--- src/rtl/cla_pkg.sv ---
// Shared widths and pipeline payload types for the 32-bit pipelined CLA
// adder/subtractor. Flag-related payload fields exist only when the
// CLA_PIPE_FLAGS_EN macro is defined.
package cla_pkg;

  localparam int CLA_WIDTH = 32;
  localparam int CLA_GRP   = 4;
  localparam int CLA_NGRP  = CLA_WIDTH / CLA_GRP;

  // Payload held between operand capture and carry resolution.
  typedef struct packed {
    logic [CLA_WIDTH-1:0] p;
    logic [CLA_WIDTH-1:0] g;
    logic [CLA_NGRP-1:0]  grp_p;
    logic [CLA_NGRP-1:0]  grp_g;
    logic                 c0;
`ifdef CLA_PIPE_FLAGS_EN
    logic                 a_msb;
    logic                 b_msb;
`endif
  } s1_pay_t;

  // Payload presented on the result port.
  typedef struct packed {
    logic [CLA_WIDTH-1:0] sum;
    logic                 cout;
`ifdef CLA_PIPE_FLAGS_EN
    logic                 zero;
    logic                 neg;
    logic                 ovf;
`endif
  } s2_pay_t;

endpackage

--- src/rtl/cla_pipe_adder32_lcu4.sv ---
// 4-bit lookahead carry unit: ripple-free carries for four positions plus
// block propagate/generate for the next lookahead level.
module lcu4 (
  input  logic       c_in,
  input  logic [3:0] p,
  input  logic [3:0] g,
  output logic [4:1] carry,
  output logic       p_out,
  output logic       g_out
);

  // Two-level sum-of-products carries and block P/G.
  always_comb begin
    carry[1] = g[0] | (p[0] & c_in);
    carry[2] = g[1] | (p[1] & g[0]) | (p[1] & p[0] & c_in);
    carry[3] = g[2] | (p[2] & g[1]) | (p[2] & p[1] & g[0])
             | (p[2] & p[1] & p[0] & c_in);
    carry[4] = g[3] | (p[3] & g[2]) | (p[3] & p[2] & g[1])
             | (p[3] & p[2] & p[1] & g[0])
             | (p[3] & p[2] & p[1] & p[0] & c_in);
    p_out    = &p;
    g_out    = g[3] | (p[3] & g[2]) | (p[3] & p[2] & g[1])
             | (p[3] & p[2] & p[1] & g[0]);
  end

endmodule

--- src/rtl/cla_pipe_adder32.sv ---
// Two-stage pipelined 32-bit carry-lookahead adder/subtractor with
// valid/ready on both sides. Stage 1 captures bit and group P/G; stage 2
// resolves group carries with a section lookahead and forms the sum.
// Optional result flags are built only when CLA_PIPE_FLAGS_EN is defined;
// otherwise out_zero/out_neg/out_ovf are tied to 0.
module cla_pipe_adder32
  import cla_pkg::*;
#(
  parameter int WIDTH = 32
) (
  input  logic             clk,
  input  logic             rst_n,
  input  logic             in_valid,
  output logic             in_ready,
  input  logic [WIDTH-1:0] in_a,
  input  logic [WIDTH-1:0] in_b,
  input  logic             in_cin,
  input  logic             in_sub,
  output logic             out_valid,
  input  logic             out_ready,
  output logic [WIDTH-1:0] out_sum,
  output logic             out_cout,
  output logic             out_zero,
  output logic             out_neg,
  output logic             out_ovf
);

`ifdef CLA_PIPE_FLAGS_EN
  // Two's-complement overflow: like-signed operands giving a differently signed result.
  function automatic logic ovf_flag(input logic a_s, input logic b_s, input logic s_s);
    return (a_s == b_s) && (s_s != a_s);
  endfunction
`endif

  // Pipeline control
  logic    vld_p1_q, vld_p1_d;
  logic    vld_p2_q, vld_p2_d;
  logic    s2_load;
  logic    accept;

  // Payload registers
  s1_pay_t pay_p1_q, pay_p1_d;
  s2_pay_t pay_p2_q, pay_p2_d;

  // Stage-1 combinational terms
  logic [CLA_WIDTH-1:0] b_eff;
  logic [CLA_WIDTH-1:0] bit_p;
  logic [CLA_WIDTH-1:0] bit_g;
  logic [CLA_NGRP-1:0]  grp_p;
  logic [CLA_NGRP-1:0]  grp_g;
  logic [4:1]           unused_grp_c [CLA_NGRP];

  // Stage-2 combinational terms
  logic [4:1]           sec0_c;
  logic [4:1]           sec1_c;
  logic [CLA_NGRP:0]    grp_c;
  logic [4:1]           bit_c [CLA_NGRP];
  logic [CLA_WIDTH-1:0] carry_vec;
  logic [CLA_WIDTH-1:0] sum_p2;
  logic [CLA_NGRP-1:0]  unused_bit_c4;
  logic [CLA_NGRP-1:0]  unused_bit_po;
  logic [CLA_NGRP-1:0]  unused_bit_go;
  logic                 unused_sec0_po, unused_sec0_go;
  logic                 unused_sec1_po, unused_sec1_go;

  // Handshake: S2 loads when empty or draining; S1 may refill in the same cycle.
  always_comb begin
    s2_load  = !vld_p2_q || out_ready;
    in_ready = !vld_p1_q || s2_load;
    accept   = in_valid && in_ready;
    vld_p2_d = s2_load ? vld_p1_q : vld_p2_q;
    vld_p1_d = accept ? 1'b1 : (s2_load ? 1'b0 : vld_p1_q);
  end

  // ---- input -> stage 1: bit P/G and one lcu4 level for group P/G ----
  always_comb begin
    b_eff = in_sub ? ~in_b : in_b;
    bit_p = in_a ^ b_eff;
    bit_g = in_a & b_eff;
  end

  for (genvar gi = 0; gi < CLA_NGRP; gi++) begin : g_grp_pg
    lcu4 u_grp (
      .c_in  (1'b0),
      .p     (bit_p[CLA_GRP*gi +: CLA_GRP]),
      .g     (bit_g[CLA_GRP*gi +: CLA_GRP]),
      .carry (unused_grp_c[gi]),
      .p_out (grp_p[gi]),
      .g_out (grp_g[gi])
    );
  end

  // Capture stage-1 payload on an accepted beat, otherwise hold.
  always_comb begin
    pay_p1_d = pay_p1_q;
    if (accept) begin
      pay_p1_d.p     = bit_p;
      pay_p1_d.g     = bit_g;
      pay_p1_d.grp_p = grp_p;
      pay_p1_d.grp_g = grp_g;
      pay_p1_d.c0    = in_sub ? 1'b1 : in_cin;
`ifdef CLA_PIPE_FLAGS_EN
      pay_p1_d.a_msb = in_a[CLA_WIDTH-1];
      pay_p1_d.b_msb = b_eff[CLA_WIDTH-1];
`endif
    end
  end

  // ---- stage 1 -> stage 2: section lookahead, in-group carries, sum ----
  lcu4 u_sec0 (
    .c_in  (pay_p1_q.c0),
    .p     (pay_p1_q.grp_p[3:0]),
    .g     (pay_p1_q.grp_g[3:0]),
    .carry (sec0_c),
    .p_out (unused_sec0_po),
    .g_out (unused_sec0_go)
  );

  lcu4 u_sec1 (
    .c_in  (sec0_c[4]),
    .p     (pay_p1_q.grp_p[7:4]),
    .g     (pay_p1_q.grp_g[7:4]),
    .carry (sec1_c),
    .p_out (unused_sec1_po),
    .g_out (unused_sec1_go)
  );

  // Carry into each group: grp_c[k] feeds group k, grp_c[8] is the carry out.
  always_comb begin
    grp_c = {sec1_c, sec0_c, pay_p1_q.c0};
  end

  for (genvar gi = 0; gi < CLA_NGRP; gi++) begin : g_bit_c
    lcu4 u_bit (
      .c_in  (grp_c[gi]),
      .p     (pay_p1_q.p[CLA_GRP*gi +: CLA_GRP]),
      .g     (pay_p1_q.g[CLA_GRP*gi +: CLA_GRP]),
      .carry (bit_c[gi]),
      .p_out (unused_bit_po[gi]),
      .g_out (unused_bit_go[gi])
    );
  end

  // Assemble per-bit carries; each group's top carry duplicates the next group carry.
  always_comb begin
    carry_vec     = '0;
    unused_bit_c4 = '0;
    for (int gi = 0; gi < CLA_NGRP; gi++) begin
      carry_vec[CLA_GRP*gi]     = grp_c[gi];
      carry_vec[CLA_GRP*gi + 1] = bit_c[gi][1];
      carry_vec[CLA_GRP*gi + 2] = bit_c[gi][2];
      carry_vec[CLA_GRP*gi + 3] = bit_c[gi][3];
      unused_bit_c4[gi]         = bit_c[gi][4];
    end
    sum_p2 = pay_p1_q.p ^ carry_vec;
  end

  // Load the result register when stage 2 advances with a valid beat.
  always_comb begin
    pay_p2_d = pay_p2_q;
    if (s2_load && vld_p1_q) begin
      pay_p2_d.sum  = sum_p2;
      pay_p2_d.cout = grp_c[CLA_NGRP];
`ifdef CLA_PIPE_FLAGS_EN
      pay_p2_d.zero = (sum_p2 == '0);
      pay_p2_d.neg  = sum_p2[CLA_WIDTH-1];
      pay_p2_d.ovf  = ovf_flag(pay_p1_q.a_msb, pay_p1_q.b_msb, sum_p2[CLA_WIDTH-1]);
`endif
    end
  end

  // Valid bits and the visible result clear on reset; in-flight beats are dropped.
  always_ff @(posedge clk or negedge rst_n) begin
    if (!rst_n) begin
      vld_p1_q <= 1'b0;
      vld_p2_q <= 1'b0;
      pay_p2_q <= '0;
    end else begin
      vld_p1_q <= vld_p1_d;
      vld_p2_q <= vld_p2_d;
      pay_p2_q <= pay_p2_d;
    end
  end

  // Stage-1 payload is qualified by vld_p1_q and needs no reset.
  always_ff @(posedge clk) begin
    pay_p1_q <= pay_p1_d;
  end

  // ---- stage 2 -> outputs ----
  always_comb begin
    out_valid = vld_p2_q;
    out_sum   = pay_p2_q.sum;
    out_cout  = pay_p2_q.cout;
`ifdef CLA_PIPE_FLAGS_EN
    out_zero  = pay_p2_q.zero;
    out_neg   = pay_p2_q.neg;
    out_ovf   = pay_p2_q.ovf;
`else
    out_zero  = 1'b0;
    out_neg   = 1'b0;
    out_ovf   = 1'b0;
`endif
  end

endmodule

--- config.mk ---
export PLATFORM = asap7
export DESIGN_NAME = cla_pipe_adder32
export DESIGN_NICKNAME = d
export VERILOG_FILES = /design/src/rtl/cla_pkg.sv /design/src/rtl/cla_pipe_adder32_lcu4.sv /design/src/rtl/cla_pipe_adder32.sv
export SDC_FILE = /design/constraint.sdc
export NUM_CORES = 1
export LEC_CHECK = 0
export ABC_CLOCK_PERIOD_IN_PS = 270
export BUFFER_PORTS_ARGS = -buffer_cell BUFx4_ASAP7_75t_R
export CAP_MARGIN = 20
export CORE_MARGIN = 1
export CORE_UTILIZATION = 28
export CORNER = BC
export CTS_CLUSTER_DIAMETER = 50
export CTS_CLUSTER_SIZE = 12
export DETAILED_ROUTE_END_ITERATION = 7
export GPL_TIMING_DRIVEN = 1
export HOLD_SLACK_MARGIN = 5.0
export SLEW_MARGIN = 10
export SYNTH_ARGS = -nofsm -noshare
export SYNTH_HDL_FRONTEND = slang
export SYNTH_SLANG_ARGS = --single-unit
--- constraint.sdc ---
# times in ps, capacitances in fF
create_clock -name clk -period 270 [get_ports clk]
set_input_delay 27 -clock clk [delete_from_list [all_inputs] [get_ports clk]]
set_output_delay 27 -clock clk [all_outputs]
set_load 10 [all_outputs]
==> qor.txt, run 1 <==
Status: finished clean
Critical Path RT: 313 ps
Overall routing resource usage: 5.55%
Syn_area_per_cell: 0.138 µm²
Vias: 6183
Setup ws final: 44.1 ps
Area Overhead vs Synth: 19.0%
Synth cell types: 40
Worst skew pair latency: 51 ps
CTS resizes: 0
Final worst-path cycle share: 83.7%
GP Congestion: 0.538
WL per Instance: 1.92 µm
Max Clock Freq: 4430 MHz
TritonRoute pass-1 iters: 4
Initial Utilization: 28.6%
Worst path cell trace: OR3x1 > AND2x4 > BUFx6f > NOR2x1 > AO21x1
Clock Skews: 4.04 ps
Number of diodes: 0
M4 Track Usage GR: 1.86%
Least-Margin Pin Slew: 129 ps
Core Area: 332 µm²
Synthesis Warnings: 1
R2R depth: 5
Cells after Synth: 688
CP arrival: 269 ps
MaxCap Viol Count: 0
First-pass GRT wire length: 2910 µm
M2 usage: 14.0%
Row cnt: 67
Clock-pin slew on the worst setup and hold paths: 26 ps
Peak VDD IR: 3620 µV
Final hold violation count: 0
Hold Path Class: in2reg
CTS max path bufs: 2
Worst slack, placed: 51.9 ps
Slowest cell on the critical path: DFFASRHQNx1
Hold path cells: 3
Worst setup EP type: register
# Post-CTS Setup Buffers: 0
Routed Antenna Nets: 0
Ratio of cells with drive above 1 in the final layout: 46.2%
Vias in the first global route: 5745
Remaining DRCs: 0
Slew HR: 59.8%
M3 usage: 9.37%
Unrepaired setup endpoints after global routing: false
Seq/Total Area, Yosys: 36.4%
Gr ovfl total: 0
WP depth: 5
Routed M4 length: 135 µm
Wl on M2: 868 µm
# clock sinks: 108
Smallest hold slack: 7.40 ps
CTS root buffer: BUFx4
Largest net degree at the start of global routing: 43
CTS Buf Count: 9
Die width: 20.4 µm
Crit-path leading delay family: simple AND/OR/NAND/NOR gates
Crit Path Max Fanout: 42
IO Port Bufs: 104
DR WL M3: 776 µm
Final net count: 905
Vias per cell: 6.35
Die Height: 20.4 µm
I/O Pins: 108
Fillers: 1592
GRT busiest layer: M2
Startpoint Class: register
PwrDens: 21400 nW/µm²
Die area: 417 µm²
Top_reg_cell synth: DFFHQNx1
Post-synthesis instance area: 94.9 µm²
H-tree Lvls: 3
Initial drt markers: 169
Setup CP Type: reg2reg
Leakage power: 70.6 nW
Min cycle time layout: 226 ps
Final wirelength: 1870 µm
Final setup viols: 0
Hpwl dp: 1520 µm
Post-synth ARST share: 32.4%
Buffers & Inverters on Critical Path: 1
Final Max Tran Viols: 0
Setup_tns: 0 ps
Critical path's largest stage delay: 62 ps
CTS tree: done
FF+latch count, synth: 108
final cells by class:
type | count | area (µm²) | area share, %
clock buffers | 11 | 1.17 | 1.03
clock inverters | 5 | 0.977 | 0.865
inverters | 52 | 2.27 | 2.01
multi-input cells | 487 | 54.6 | 48.4
flip-flops and latches | 108 | 34.6 | 30.6
well taps | 134 | 3.91 | 3.46
tie cells | 38 | 1.66 | 1.47
repair buffers | 139 | 13.7 | 12.2
cells by family (layout without fill, tap and decap cells):
family | after synthesis | count (layout) | share of synthesized area [%]
flip-flops | 108 | 108 | 36.4
buffers and inverters | 91 | 207 | 5.94
adder cells (fa/ha/maj) | 7 | 7 | 0.968
AND/OR/NAND/NOR | 198 | 198 | 19.4
other | 2 | 38 | 0.0922
AO/OA/AOI/OAI | 182 | 182 | 20.3
XOR/XNOR | 100 | 100 | 16.9
routing by layer:
metal | part of all wire [%] | up-vias
M1 | - | 2561
M2 | 46 | 3312
M3 | 42 | 237
M4 | 7.2 | 73
M5 | 4.6 | 0
M6 | 0 | 0
M7 | 0 | -
layout by cell type, fill, tap and decap left out, types with 5 or more instances in the layout:
cell	netlist	layout
OA211x2	21	21
AND4x1	5	5
AND3x1	26	26
XOR2x2	72	72
BUFx2	19	21
TIEHIx1	1	35
AND2x2	28	28
AO21x1	68	68
OR2x2	6	6
OR4x1	13	13
NOR3x1	8	8
OR3x1	17	17
BUFx6f	4	6
BUFx3	16	9
NOR2x1	64	64
INVx1	52	52
OAI21x1	11	11
XNOR2x2	28	28
DFFHQNx1	73	73
OA21x2	61	61
MAJx2	7	7
NAND2x1	25	25
DFFASRHQNx1	35	35
BUFx4	0	113
where the power goes:
| part | leakage (nW) | internal [W] | switching [W] |
|---|---|---|---|
| clock | 1.32 | 0.000119 | 0.000220 |
| combinational | 53.6 | 0.000554 | 0.000585 |
| sequential | 15.7 | 0.000804 | 0.000131 |
| total | 70.6 | 0.00148 | 0.000936 |
through the flow:
stage,cells,total power (W),utilization [%],area [µm²]
4_1_cts,967,0.00243,33.8,112
3_5_place_dp,938,0.00210,32.9,109
6_report,974,0.00241,34.0,113
5_1_grt,974,0.00249,34.0,113
3_3_place_gp,938,0.00210,32.9,109
2_1_floorplan,724,0.00185,-,96.5
worst min-delay path, stage by stage:
cell and delay [ps]:
BUFx4 16, AND2x2 15, AO21x1 14
path summary, 6_finish.rpt:
| check | slack [ps] | end | startpoint |
|---|---|---|---|
| worst min register to register | 41 | pay_p1_q[39]$_DFFE_PP_ | pay_p1_q[39]$_DFFE_PP_ |
| max in group asynchronous | 220 | out_sum[7]$_DFFE_PN0P_ | rst_n |
| min in group asynchronous | 17 | out_sum[16]$_DFFE_PN0P_ | rst_n |
| worst max-delay path | 44 | pay_p1_q[23]$_DFFE_PP_ | vld_p1_q$_DFFE_PN0P_ |
| worst min-delay path | 7 | pay_p1_q[45]$_DFFE_PP_ | in_a[28] |
| worst max register to register | 44 | pay_p1_q[23]$_DFFE_PP_ | vld_p1_q$_DFFE_PN0P_ |
synthesized netlist by cell type (6+ instances only):
cell | count | area [µm²]
AND2x2 | 28 | 2.45
OR2x2 | 6 | 0.525
BUFx3 | 16 | 1.40
DFFHQNx1 | 73 | 21.3
OA21x2 | 61 | 6.23
XNOR2x2 | 28 | 4.49
OAI21x1 | 11 | 1.28
BUFx2 | 19 | 1.39
NOR2x1 | 64 | 5.60
OR4x1 | 13 | 1.33
AND3x1 | 26 | 2.27
MAJx2 | 7 | 0.919
NOR3x1 | 8 | 1.28
XOR2x2 | 72 | 11.5
AO21x1 | 68 | 5.95
OR3x1 | 17 | 1.49
DFFASRHQNx1 | 35 | 13.3
NAND2x1 | 25 | 2.19
INVx1 | 52 | 2.27
OA211x2 | 21 | 2.45
what timing repair did:
action,4_1_cts,5_1_grt
hold endpoints to repair,44,7
endpoints found under the setup margin,0,0
hold buffers,13,7
registers in the layout, summed over array words and instances, names as in the netlist:
name,flops
pay_p1_q,72
out_valid,1
carry_vec,1
out_cout,1
out_sum,32
vld_p1_q,1
No activity file was read; power rests on OpenSTA's default activity.
==> run 2, diff against run 1 <==
ABC_CLOCK_PERIOD_IN_PS = 220   (was 270)
clock period = 220 ps   (was 270 ps; I/O delays follow)
==> run 2 against run 1 <==
Combinational power up 24%. Hold slack better by 2.4 ps. Global-route usage about the same. Via count about the same. First-iteration DRC count down 29%. Utilization up 0.63 points. Sequential power up 23%. Register-to-register slack worse by 18 ps. Sequential cell count unchanged. Die area unchanged. Critical endpoint is now in_ready. Critical path type is now reg2out. Worst setup slack worse by 21 ps.
==> qor.txt, run 2 (synthesis gave the netlist of run 1 again) <==
Remaining DRCs: 0 (unchanged)
Final hold violation count: 0 (unchanged)
Max Clock Freq: 5070 MHz
# clock sinks: 108 (unchanged)
Leakage power: 72.4 nW (was 70.6 nW)
PwrDens: 26000 nW/µm² (was 21400 nW/µm²)
Peak VDD IR: 5100 µV (was 3620 µV)
Hpwl dp: 1530 µm (was 1520 µm)
Critical Path RT: 198 ps (was 313 ps)
Vias: 6186 (was 6183)
First-pass GRT wire length: 2920 µm (was 2910 µm)
Die Height: 20.4 µm (unchanged)
Gr ovfl total: 0 (unchanged)
Overall routing resource usage: 5.55% (about the same)
Min cycle time layout: 197 ps
Worst path cell trace: OR3x1 > BUFx4 (was OR3x1 > AND2x4 > BUFx6f > NOR2x1 > AO21x1)
Initial Utilization: 28.6% (unchanged)
Die area: 417 µm² (unchanged)
Fillers: 1607 (was 1592)
Least-Margin Pin Slew: 131 ps (was 129 ps)
Worst slack, placed: 28.9 ps (was 51.9 ps)
TritonRoute pass-1 iters: 3 (was 4)
Most common cell after layout, fill and taps aside: BUFx4 (unchanged)
Final worst-path cycle share: 89.7%
Unrepaired setup endpoints after global routing: false (unchanged)
CTS max path bufs: 2 (unchanged)
Setup_tns: 0 ps (unchanged)
Startpoint Class: register (unchanged)
Final Max Tran Viols: 0 (unchanged)
Critical path's largest stage delay: 55 ps (was 62 ps)
GP Congestion: 0.548 (was 0.538)
MaxCap Viol Count: 0 (unchanged)
Max reg flops: 72 (unchanged)
Clock-pin slew on the worst setup and hold paths: 23 ps (was 26 ps)
Buffers & Inverters on Critical Path: 1 (unchanged)
Ratio of cells with drive above 1 in the final layout: 48.0% (was 46.2%)
Final wirelength: 1880 µm (was 1870 µm)
WL per Instance: 1.87 µm (was 1.92 µm)
Area Overhead vs Synth: 21.2% (was 19.0%)
Vias in the first global route: 5718 (was 5745)
Core Area: 332 µm² (unchanged)
CTS Buf Count: 9 (unchanged)
Slew HR: 58.9% (was 59.8%)
Largest net degree at the start of global routing: 36 (was 43)
Die width: 20.4 µm (unchanged)
Setup CP Type: reg2out (was reg2reg)
Leading cell types in the layout, fill and taps excluded: BUFx4 (113), DFFHQNx1 (73), XOR2x2 (72), AO21x1 (68), NOR2x1 (64) (unchanged)
Crit-path leading delay family: flip-flops (was simple AND/OR/NAND/NOR gates)
Initial drt markers: 120 (was 169)
Number of diodes: 0 (unchanged)
Worst setup EP type: output pin (was register)
Slowest cell on the critical path: DFFASRHQNx1 (unchanged)
Final net count: 935 (was 905)
IO Port Bufs: 104 (unchanged)
Routed Antenna Nets: 0 (unchanged)
Hold Path Class: in2reg (unchanged)
CTS tree: done (unchanged)
Status: finished clean (unchanged)
# Post-CTS Setup Buffers: 0 (unchanged)
Crit Path Max Fanout: 4 (was 42)
Final setup viols: 0 (unchanged)
CTS root buffer: BUFx4 (unchanged)
Clock Skews: 4.62 ps (was 4.04 ps)
Worst skew pair latency: 52 ps (was 51 ps)
Setup ws final: 22.7 ps (was 44.1 ps)
CP arrival: 175 ps (was 269 ps)
I/O Pins: 108 (unchanged)
Most flops, register: pay_p1_q (unchanged)
H-tree Lvls: 3 (unchanged)
Row cnt: 67 (unchanged)
Vias per cell: 6.16 (was 6.35)
==> run 2: repair_timing <==
| action | in CTS | in global routing |
|---|---|---|
| hold buffers | 38 | 1 |
| setup endpoints to repair | 0 | 0 |
| resized for setup | 0 | 0 |
| hold endpoints to repair | 82 | 1 |
==> run 2: cell type report <==
type	count	area (µm²)	area share, %
Multi-Input combinational cell	487	54.6	47.5
Sequential cell	108	34.6	30.0
Timing Repair Buffer	169	16.2	14.1
Tap cell	134	3.91	3.40
Inverter	52	2.27	1.98
Tie cell	38	1.66	1.45
Clock buffer	12	1.39	1.20
Clock inverter	4	0.394	0.342
==> run 2: worst paths after layout <==
check,depth (start not counted),slack (ps),from,to
hold / removal,4,10,out_ready,vld_p1_q$_DFFE_PN0P_
setup / recovery,2,23,out_valid$_DFFE_PN0P_,in_ready
setup reg to reg,5,26,carry_vec[0]$_SDFFCE_PP1P_,out_sum[24]$_DFFE_PN0P_
max in group asynchronous,3,175,rst_n,out_sum[10]$_DFFE_PN0P_
hold reg to reg,1,40,pay_p1_q[39]$_DFFE_PP_,pay_p1_q[39]$_DFFE_PP_
min in group asynchronous,3,13,rst_n,out_sum[17]$_DFFE_PN0P_
==> run 2: through the flow <==
stage | hold slack, ps | total power [W] | cell area, µm² | instances | util [%]
2_1_floorplan | 5.10 | 0.00227 | 96.5 | 724 | -
3_3_place_gp | 33.9 | 0.00258 | 110 | 949 | 33.2
3_5_place_dp | 34.7 | 0.00259 | 110 | 949 | 33.2
4_1_cts | 5.03 | 0.00301 | 115 | 1003 | 34.6
5_1_grt | 7.88 | 0.00309 | 115 | 1004 | 34.6
6_report | 9.77 | 0.00299 | 115 | 1004 | 34.6
==> run 2: where the power goes <==
group / switching [W] / internal [W] / leakage (nW)
registers: 0.000162 / 0.000987 / 15.7
clock network: 0.000257 / 0.000168 / 1.41
logic: 0.000721 / 0.000692 / 55.3
total: 0.00114 / 0.00185 / 72.4
==> run 2: per-layer routing <==
metal | vias to the layer above | wire (µm) | global-route usage, %
M3 | 219 | 794 | 9.66
M5 | 0 | 87 | 2.08
M1 | 2621 | - | -
M4 | 68 | 108 | 1.50
M6 | 0 | 0 | 0
M7 | - | 0 | 0
M2 | 3278 | 887 | 14.1
==> run 2: worst register-to-register path, stage by stage, from the launching register on <==
cell,delay (ps)
DFFHQNx1,49
OA21x2,28
OA221x2,32
OA21x2,30
XOR2x2,29
OA21x2,15
==> run 3, diff against run 2 <==
SYNTH_HIERARCHICAL = 1   (was not set)
SYNTH_MINIMUM_KEEP_SIZE = 0   (was not set)
==> run 3 against run 2 <==
The run now ends with setup timing unresolved. Non-clock buffer count up 20. Hold slack worse by 2.0 ps. Cell area down 4.0%. Worst setup slack worse by 78 ps. Total power up 1.4%. Area after synthesis down 5.0%. Cell count up 0.20%. Die area down 4.5%. Critical path depth up 11. Critical path type is now reg2reg. Highest routed layer unchanged.
==> qor.txt, run 3 <==
Status: finished, violations left (was finished clean)
Failing checks: setup timing
Row cnt: 66 (was 67)
Final hold violation count: 0 (unchanged)
Clock power share: 13.8% (was 14.2%)
First-pass GRT wire length: 2620 µm (was 2920 µm)
Final wirelength: 1690 µm (was 1880 µm)
Sw Share: 35.7% (was 38.2%)
Worst skew pair latency: 52 ps (about the same)
Final worst-path cycle share: 125% (was 89.7%)
PwrDens: 27400 nW/µm² (was 26000 nW/µm²)
Die width: 19.9 µm (was 20.4 µm)
Clock-pin slew on the worst setup and hold paths: 25 ps (was 23 ps)
Worst R2R End: out_sum[31]$_DFFE_PN0P_ (was out_sum[24]$_DFFE_PN0P_)
M2 usage: 12.5% (was 14.1%)
Worst setup EP type: register (was output pin)
M3 usage: 9.49% (was 9.66%)
Peak VDD IR: 3800 µV (was 5100 µV)
Core Area: 319 µm² (was 332 µm²)
# clock sinks: 108 (unchanged)
MaxCap Viol Count: 0 (unchanged)
CTS Buf Count: 9 (unchanged)
Area Overhead vs Synth: 22.5% (was 21.2%)
Post-route cell area: 110 µm² (was 115 µm²)
I/O Pins: 108 (unchanged)
GP Congestion: 0.522 (was 0.548)
Die Height: 19.9 µm (was 20.4 µm)
Most common cell after layout, fill and taps aside: BUFx4 (unchanged)
Final net count: 939 (was 935)
CTS root buffer: BUFx4 (unchanged)
Final setup viols: 13 (was 0)
Post-synthesis instance area: 90.1 µm² (was 94.9 µm²)
Overall Power: 0.00303 W (was 0.00299 W)
Max reg flops: 72 (unchanged)
Clock Skews: 4.79 ps (was 4.62 ps)
Setup ws final: -55.3 ps (was 22.7 ps)
Crit Path Max Fanout: 3 (was 4)
Startpoint Class: register (unchanged)
Vias per cell: 5.66 (was 6.16)
Routed Antenna Nets: 0 (unchanged)
Vias: 5694 (was 6186)
GRT busiest layer: M2 (unchanged)
Setup CP Type: reg2reg (was reg2out)
Overall routing resource usage: 5.28% (was 5.55%)
Max Clock Freq: 3630 MHz (was 5070 MHz)
Hold_sp: in_a[18] (was out_ready)
CTS max path bufs: 2 (unchanged)
Switching pwr: 0.00108 W (was 0.00114 W)
Leakage power: 69.6 nW (was 72.4 nW)
Unrepaired setup endpoints after global routing: true (was false)
H-tree Lvls: 3 (unchanged)
Worst slack, placed: -59.2 ps (was 28.9 ps)
Int Pwr: 0.00195 W (was 0.00185 W)
Initial Utilization: 28.3% (was 28.6%)
Least-Margin Pin Slew: 143 ps (was 131 ps)
Hold path cells: 4 (unchanged)
Slew HR: 55.5% (was 58.9%)
Multi-input logic area: 46.3 µm² (was 54.6 µm²)
R2R Setup Slk: -55 ps (was 26 ps)
Comb pwr share: 50.1% (was 47.3%)
Initial drt markers: 153 (was 120)
Number of diodes: 0 (unchanged)
TritonRoute pass-1 iters: 4 (was 3)
Cells after Synth: 668 (was 688)
WL per Instance: 1.68 µm (was 1.87 µm)
Worst Setup SP: pay_p1_q[1]$_DFFE_PP_ (was out_valid$_DFFE_PN0P_)
Syn_area_per_cell: 0.135 µm² (was 0.138 µm²)
Hpwl dp: 1260 µm (was 1530 µm)
Reg2reg start: pay_p1_q[1]$_DFFE_PP_ (was carry_vec[0]$_SDFFCE_PP1P_)
Final Max Tran Viols: 0 (unchanged)
Vias in the first global route: 5519 (was 5718)
Remaining DRCs: 0 (unchanged)
Flop pwr share: 36.1% (was 38.5%)
Ratio of cells with drive above 1 in the final layout: 53.9% (was 48.0%)
M4 Track Usage GR: 1.65% (was 1.50%)
Leading cell types in the layout, fill and taps excluded: BUFx4 (114), AO21x2 (103), INVx1 (99), NOR2x1 (76), DFFHQNx1 (73) (was BUFx4 (113), DFFHQNx1 (73), XOR2x2 (72), AO21x1 (68), NOR2x1 (64))
Hold EP: pay_p1_q[67]$_DFFE_PP_ (was vld_p1_q$_DFFE_PN0P_)
Gr ovfl total: 0 (unchanged)
Min cycle time layout: 275 ps (was 197 ps)
Fillers: 1515 (was 1607)
Critical Path RT: 260 ps (was 198 ps)
Largest net degree at the start of global routing: 37 (was 36)
Hold Path Class: in2reg (unchanged)
Die area: 398 µm² (was 417 µm²)
CP arrival: 315 ps (was 175 ps)
DP Area: 105 µm² (was 110 µm²)
Most flops, register: pay_p1_q (unchanged)
FF/Latch Area: 34.6 µm² (unchanged)
IO Port Bufs: 104 (unchanged)
R2R depth: 13 (was 5)
Smallest hold slack: 7.82 ps (was 9.77 ps)
CTS tree: done (unchanged)
Synthesis Warnings: 50 (was 1)
run 3: power by group through the flow:
stage          combinational [W]  clock (W)  sequential [W]
5_1_grt                  0.00158   0.000449         0.00110
3_3_place_gp             0.00149          0         0.00112
3_5_place_dp             0.00150          0         0.00112
6_report                 0.00152   0.000418         0.00109
2_1_floorplan            0.00119          0         0.00111
4_1_cts                  0.00153   0.000426         0.00110
run 3: metal layers:
| layer | vias up | wire length (µm) | share of wire (%) |
|---|---|---|---|
| M1 | 2429 | - | - |
| M2 | 2984 | 737 | 44 |
| M3 | 200 | 740 | 44 |
| M4 | 81 | 104 | 6.1 |
| M5 | 0 | 109 | 6.4 |
| M6 | 0 | 0 | 0 |
| M7 | - | 0 | 0 |
run 3: area by class of cell:
class,instances,share of cell area (%)
Tap cell,132,3.48
Multi-Input combinational cell,423,41.9
Sequential cell,108,31.3
Timing Repair Buffer,189,16.3
Inverter,100,3.97
Tie cell,38,1.50
Clock buffer,14,1.35
Clock inverter,2,0.198
run 3: repair_timing:
action | CTS | global route
hold buffers | 34 | 3
endpoints found under the hold margin | 73 | 3
setup buffers | 5 | 4
setup endpoints to repair | 16 | 21
resized for setup | 5 | 1
cloned | 0 | 1
pin swaps | 7 | 14
run 3: worst max-delay path, cell delays in order (launching register included):
cell	delay, ps
DFFHQNx1	43
INVx1	7
AO21x2	19
AO21x2	18
AO21x2	18
AO21x2	20
AO21x2	20
AO21x2	18
AO21x2	17
AO21x2	18
AO21x2	17
XNOR2x2	20
OR3x1	11
OA21x2	15
run 3: how the worst max path moves through the flow:
stage                         endpoint  slack, ps  cells after the start
2_1_floorplan  out_sum[31]$_DFFE_PN0P_        -60                     13
3_3_place_gp   out_sum[31]$_DFFE_PN0P_        -56                     13
3_5_place_dp   out_sum[31]$_DFFE_PN0P_        -59                     13
4_1_cts        out_sum[31]$_DFFE_PN0P_        -58                     13
5_1_grt        out_sum[31]$_DFFE_PN0P_        -64                     13
6_report       out_sum[31]$_DFFE_PN0P_        -55                     13
run 3: per-stage QoR:
step                utilization, %  TNS, ps  instances
CTS                           34.5     -405        999
finish                        34.7     -357       1006
detailed placement            33.0     -382        945
floorplan                        -     -239        704
global placement              33.0     -345        945
global route                  34.7     -491       1006
